$ cat src/rtl/led_blink_array.sv
// -----------------------------------------------------------------------------
// led_blink_array
//
// Multi-channel LED blinker. Each of NUM_LEDS channels holds a mode
// (off / solid / blink / burst) and a toggle period that can be rewritten at
// any time through a one-cycle register-style write port.
//
// Ports
//   clk         system clock
//   rst         asynchronous active-low reset
//   cfg_we      write strobe, one cycle per write
//   cfg_ch      channel index for the write (out-of-range writes are ignored)
//   cfg_mode    00 off, 01 solid on, 10 blink, 11 burst
//   cfg_period  cycles per toggle, 0 is treated as 1
//   led         registered LED drive, one bit per channel
//   busy        channel's stored mode is blink or burst
//   burst_done  one-cycle pulse when a channel's burst completes
//
// Optional feature
//   LED_BLINK_PHASE_ALIGN_EN: when defined, every accepted write also
//   restarts the phase (counter, burst counter, led start value) of every
//   other channel so that all blinking channels stay phase-aligned.
// -----------------------------------------------------------------------------
module led_blink_array #(
    parameter int NUM_LEDS       = 4,
    parameter int CNT_W          = 28,
    parameter int DEFAULT_PERIOD = 50_000_000,
    parameter int BURST_LEN      = 3,
    parameter int CH_W           = (NUM_LEDS > 1) ? $clog2(NUM_LEDS) : 1
) (
    input  logic                clk,
    input  logic                rst,
    input  logic                cfg_we,
    input  logic [CH_W-1:0]     cfg_ch,
    input  logic [1:0]          cfg_mode,
    input  logic [CNT_W-1:0]    cfg_period,
    output logic [NUM_LEDS-1:0] led,
    output logic [NUM_LEDS-1:0] busy,
    output logic [NUM_LEDS-1:0] burst_done
);

    // Burst counter must hold values up to 2*BURST_LEN.
    localparam int BC_W = $clog2(2 * BURST_LEN + 1);
    // A toggle taken while the burst counter holds this value is the last one.
    localparam logic [BC_W-1:0]  BURST_LAST   = BC_W'(2 * BURST_LEN - 1);
    localparam logic [CNT_W-1:0] RESET_PERIOD = CNT_W'(DEFAULT_PERIOD);

    typedef enum logic [1:0] {
        MODE_OFF   = 2'b00,
        MODE_SOLID = 2'b01,
        MODE_BLINK = 2'b10,
        MODE_BURST = 2'b11
    } mode_t;

    logic cfg_ok;
    logic phase_clr;

    assign cfg_ok = cfg_we && (int'(cfg_ch) < NUM_LEDS);

`ifdef LED_BLINK_PHASE_ALIGN_EN
    assign phase_clr = cfg_ok;
`else
    assign phase_clr = 1'b0;
`endif

    generate
        for (genvar gi = 0; gi < NUM_LEDS; gi++) begin : g_ch
            mode_t            mode_reg,   mode_next;
            logic [CNT_W-1:0] period_reg, period_next;
            logic [CNT_W-1:0] cnt_reg,    cnt_next;
            logic [BC_W-1:0]  bcnt_reg,   bcnt_next;
            logic             led_reg,    led_next;
            logic             done_reg,   done_next;
            logic [CNT_W-1:0] term_cnt;
            logic             wr_hit;

            assign wr_hit = cfg_ok && (int'(cfg_ch) == gi);

            // Terminal count is Pe-1 with Pe = max(period, 1).
            assign term_cnt = (period_reg == '0) ? '0 : period_reg - CNT_W'(1);

            always_comb begin
                mode_next   = mode_reg;
                period_next = period_reg;
                cnt_next    = cnt_reg;
                bcnt_next   = bcnt_reg;
                led_next    = led_reg;
                done_next   = 1'b0;

                if (wr_hit) begin
                    // A write always wins over a coinciding toggle or burst end.
                    mode_next   = mode_t'(cfg_mode);
                    period_next = cfg_period;
                    cnt_next    = '0;
                    bcnt_next   = '0;
                    led_next    = (cfg_mode != MODE_OFF);
                end else if (phase_clr) begin
                    // Another channel was written: restart this one's phase.
                    cnt_next  = '0;
                    bcnt_next = '0;
                    led_next  = (mode_reg != MODE_OFF);
                end else begin
                    case (mode_reg)
                        MODE_SOLID: begin
                            led_next = 1'b1;
                            cnt_next = '0;
                        end
                        MODE_BLINK: begin
                            if (cnt_reg == term_cnt) begin
                                cnt_next = '0;
                                led_next = ~led_reg;
                            end else begin
                                cnt_next = cnt_reg + CNT_W'(1);
                            end
                        end
                        MODE_BURST: begin
                            if (cnt_reg == term_cnt) begin
                                cnt_next = '0;
                                if (bcnt_reg == BURST_LAST) begin
                                    // Final toggle: park dark and report done.
                                    bcnt_next = '0;
                                    led_next  = 1'b0;
                                    mode_next = MODE_OFF;
                                    done_next = 1'b1;
                                end else begin
                                    bcnt_next = bcnt_reg + BC_W'(1);
                                    led_next  = ~led_reg;
                                end
                            end else begin
                                cnt_next = cnt_reg + CNT_W'(1);
                            end
                        end
                        default: begin
                            led_next = 1'b0;
                            cnt_next = '0;
                        end
                    endcase
                end
            end

            always_ff @(posedge clk or negedge rst) begin
                if (!rst) begin
                    mode_reg   <= MODE_OFF;
                    period_reg <= RESET_PERIOD;
                    cnt_reg    <= '0;
                    bcnt_reg   <= '0;
                    led_reg    <= 1'b0;
                    done_reg   <= 1'b0;
                end else begin
                    mode_reg   <= mode_next;
                    period_reg <= period_next;
                    cnt_reg    <= cnt_next;
                    bcnt_reg   <= bcnt_next;
                    led_reg    <= led_next;
                    done_reg   <= done_next;
                end
            end

            assign led[gi]        = led_reg;
            assign busy[gi]       = (mode_reg == MODE_BLINK) || (mode_reg == MODE_BURST);
            assign burst_done[gi] = done_reg;
        end
    endgenerate

endmodule

$ cat config.mk
export PLATFORM = ihp-sg13g2
export DESIGN_NAME = led_blink_array
export DESIGN_NICKNAME = d
export VERILOG_FILES = /design/src/rtl/led_blink_array.sv
export SDC_FILE = /design/constraint.sdc
export NUM_CORES = 1
export LEC_CHECK = 0
export BUFFER_PORTS_ARGS = -buffer_cell sg13g2_buf_2
export CAP_MARGIN = 20
export CORE_MARGIN = 20
export CORE_UTILIZATION = 50
export CTS_CLUSTER_SIZE = 7
export DETAILED_ROUTE_END_ITERATION = 16
export PLACE_DENSITY = 0.66
export SETUP_SLACK_MARGIN = 0.15
export SYNTH_ARGS = -nofsm -noshare
export SYNTH_HDL_FRONTEND = slang
export SYNTH_SLANG_ARGS = --single-unit
$ cat constraint.sdc
create_clock -name clk -period 2.7 [get_ports clk]
set_clock_uncertainty 0.1 [all_clocks]
set_input_delay 0.27 -clock clk [delete_from_list [all_inputs] [get_ports clk]]
set_output_delay 0.27 -clock clk [all_outputs]
set_load 0.02 [all_outputs]
==> run_results.csv <==
group,metric,value,unit
status,status,"finished clean",
sta,setup_ws,265,ps
clocking,htreeDepth,3,
power_and_ir_drop,power.leakage,2070,nW
drt,drt-initial-drc-count,820,
clocking,cts_buffers,45,
drt,vias_per_cell,6.78,
layout,final_cell_mix,"250 x dfrbpq_1, 179 x nor2_1, 161 x nand2_1",
drt,drtAntennaViolNets,0,
sta,slew_headroom,71.2,%
grt,grt_pass1_wl,90500,um
job,drv_cap,0,
worst_hold_path,holdCritPathClass,"in -> reg",
grt,grt_pass1_vias,13600,
clocking,cts_sinks,252,
worst_setup_path,cp-end-kind,"register",
sta,drv_fanout,0,
die,rows,66,
yosys,synthTopCellsByArea,"dfrbpq_1 39%, xnor2_1 5.7%, mux2_1 4.5%",
clocking,cts_tree,"done",
yosys,synth_warnings,1,
placed_design,dp_slack,63.2,ps
die,tapCellCount,0,
grt,grt_overflow,0,
worst_setup_path,worstPathMaxFanout,5,
yosys,avgSynthCellArea,15.2,um^2
die,core,62900,um^2
sta,slew_violations,0,
yosys,ys_types,39,
layout,antenna_cells,0,
yosys,ys_ff_latch,252,
sta,finalCriticalPeriod,2440,ps
sta,finalHoldWorstSlack,81.1,ps
yosys,yosys_most_used_dff,"dfrbpq_1",
layout,final_nets,2096,
grt,track_usage,8.81,%
drt,wl_metal2,30800,um
yosys,netlist_area,31900,um^2
sta,rsz0062_at_grt,"false",
drt,drc,0,
power_and_ir_drop,ir_drop,0.00755,V
sta,setup_violations,0,
drt,wl_metal3,25200,um
yosys,ys_seq_area_share,38.7,%
sta,clock.fmax,411,MHz
worst_setup_path,arrival,2520,ps
drt,wl,58900,um
worst_setup_path,cp-start-kind,"register",
power_and_ir_drop,p_per_area,327,nW/um^2
sta,final-hold-violation-count,0,
drt,dr.pass1.iters,5,
worst_setup_path,required,2780,ps
placed_design,place.gp.congestion,0.486,
layout,final_common_cell,"dfrbpq_1",
yosys,syn_nets,2137,
clocking,ctsHoldBuffers,0,
clocking,cts-root-buf,"buf_8",
grt,antenna_found_initial,0,
worst_hold_path,hold_start,"cfg_period[23]",
die,dieHeight,293,um
drt,via_count,14000,
die,design.die.area,85600,um^2
grt,grt_max_degree,9,
die,start_util,50.7,%
yosys,synth_top_cell_area_share,38.7,%
sta,worst_pin_slew,721,ps
drt,dr_wl_metal4,2930,um
clocking,clock_latency,310,ps
sta,fin_crit_sh,90.2,%
layout,syn_to_final_growth,2.04,%
worst_setup_path,r2r-start,"g_ch[2].period_reg[21]",
drt,avgRoutedWirePerCell,28.5,um
die,die_x,293,um
yosys,syn-instance-count,2102,
worst_setup_path,crit_type,"reg -> reg",
clocking,ctsLongestPathBuffers,3,
placed_design,place_hpwl,45400,um
die,io_pins,47,
layout,drive_gt1_share,10.7,%
clocking,clk_pin_slew,30,ps
placed_design,io_buffers,46,
yosys,synth.largest_area_cell,"dfrbpq_1",
worst_setup_path,critPathLaunch,"g_ch[2].period_reg[21]",
sta,tns,0,ps
[stage by stage]
stage / util, % / power, mW / std cells / area, um^2
2_1_floorplan: - / 6.89 / 2102 / 31900
4_1_cts: 51.1 / 10.6 / 2019 / 32100
3_5_place_dp: 47.8 / 7.08 / 1968 / 30100
3_3_place_gp: 47.8 / 7.05 / 1968 / 30100
6_report: 51.8 / 10.7 / 2063 / 32600
5_1_grt: 51.8 / 11.0 / 2063 / 32600
[worst paths after layout]
| check | slack (ps) | endpoint | cells after the start |
|---|---|---|---|
| setup / recovery | 260 | g_ch[2].bcnt_reg[2] | 12 |
| hold / removal | 80 | g_ch[1].period_reg[23] | 2 |
| setup reg to reg | 260 | g_ch[2].bcnt_reg[2] | 12 |
| hold reg to reg | 190 | g_ch[3].period_reg[19] | 2 |
| max in group asynchronous | 1530 | g_ch[0].period_reg[27] | 5 |
| min in group asynchronous | 190 | g_ch[2].period_reg[14] | 1 |
[metal layers]
| layer | share of wire [%] | GRT usage, % | up-vias |
|---|---|---|---|
| Metal1 | - | - | 7102 |
| Metal2 | 52 | 22.0 | 6463 |
| Metal3 | 43 | 13.6 | 414 |
| Metal4 | 5.0 | 0.555 | 3 |
| Metal5 | 0.015 | 0 | - |
[cells in the mapped netlist (70+ instances only)]
cell type    n
nand3_1     70
buf_1      169
nor3_1      75
xnor2_1    126
inv_1       72
nor2_1     180
nand2_1    162
mux2_1      79
xor2_1      83
dfrbpq_1   252
o21ai_1    153
buf_2       81
[report_power, final]
part	internal (mW)	switching, mW
sequential	5.47	0.297
clock	2.39	1.16
combinational	0.600	0.733
[what timing repair did]
action | in CTS | in global routing
setup buffers | 2 | 44
setup endpoints to repair | 49 | 118
hold endpoints to repair | 0 | 0
pin swaps | 1 | 37
resized for setup | 2 | 33
[critical path, cell delays in order, from the launching register on]
cell and delay [ps]:
dfrbpq_1 230, and4_2 240, nand3_1 170, or4_1 300, buf_1 110, o21ai_1 110, xor2_1 170, nand3b_1 110
nor4_1 270, nand4_1 210, buf_1 130, o21ai_1 90, a21oi_1 80
[final cells by class]
class / instances / area [um^2]
inverter: 72 / 392
clock buffer: 49 / 2030
fill: 3530 / 30300
timing repair buffer: 239 / 2000
sequential: 252 / 12300
multi-input combinational: 1451 / 15800
[kinds of logic after synthesis]
family	after synthesis	synth area share (%)
xor gates and xnor gates	209	9.51
and+or+nand+nor	874	26.1
buffers and inverters	399	12.1
muxes	82	4.68
AOI/OAI and AO/OA	286	8.91
DFF	252	38.7
Note: power is estimated with default switching activity, not from simulation.
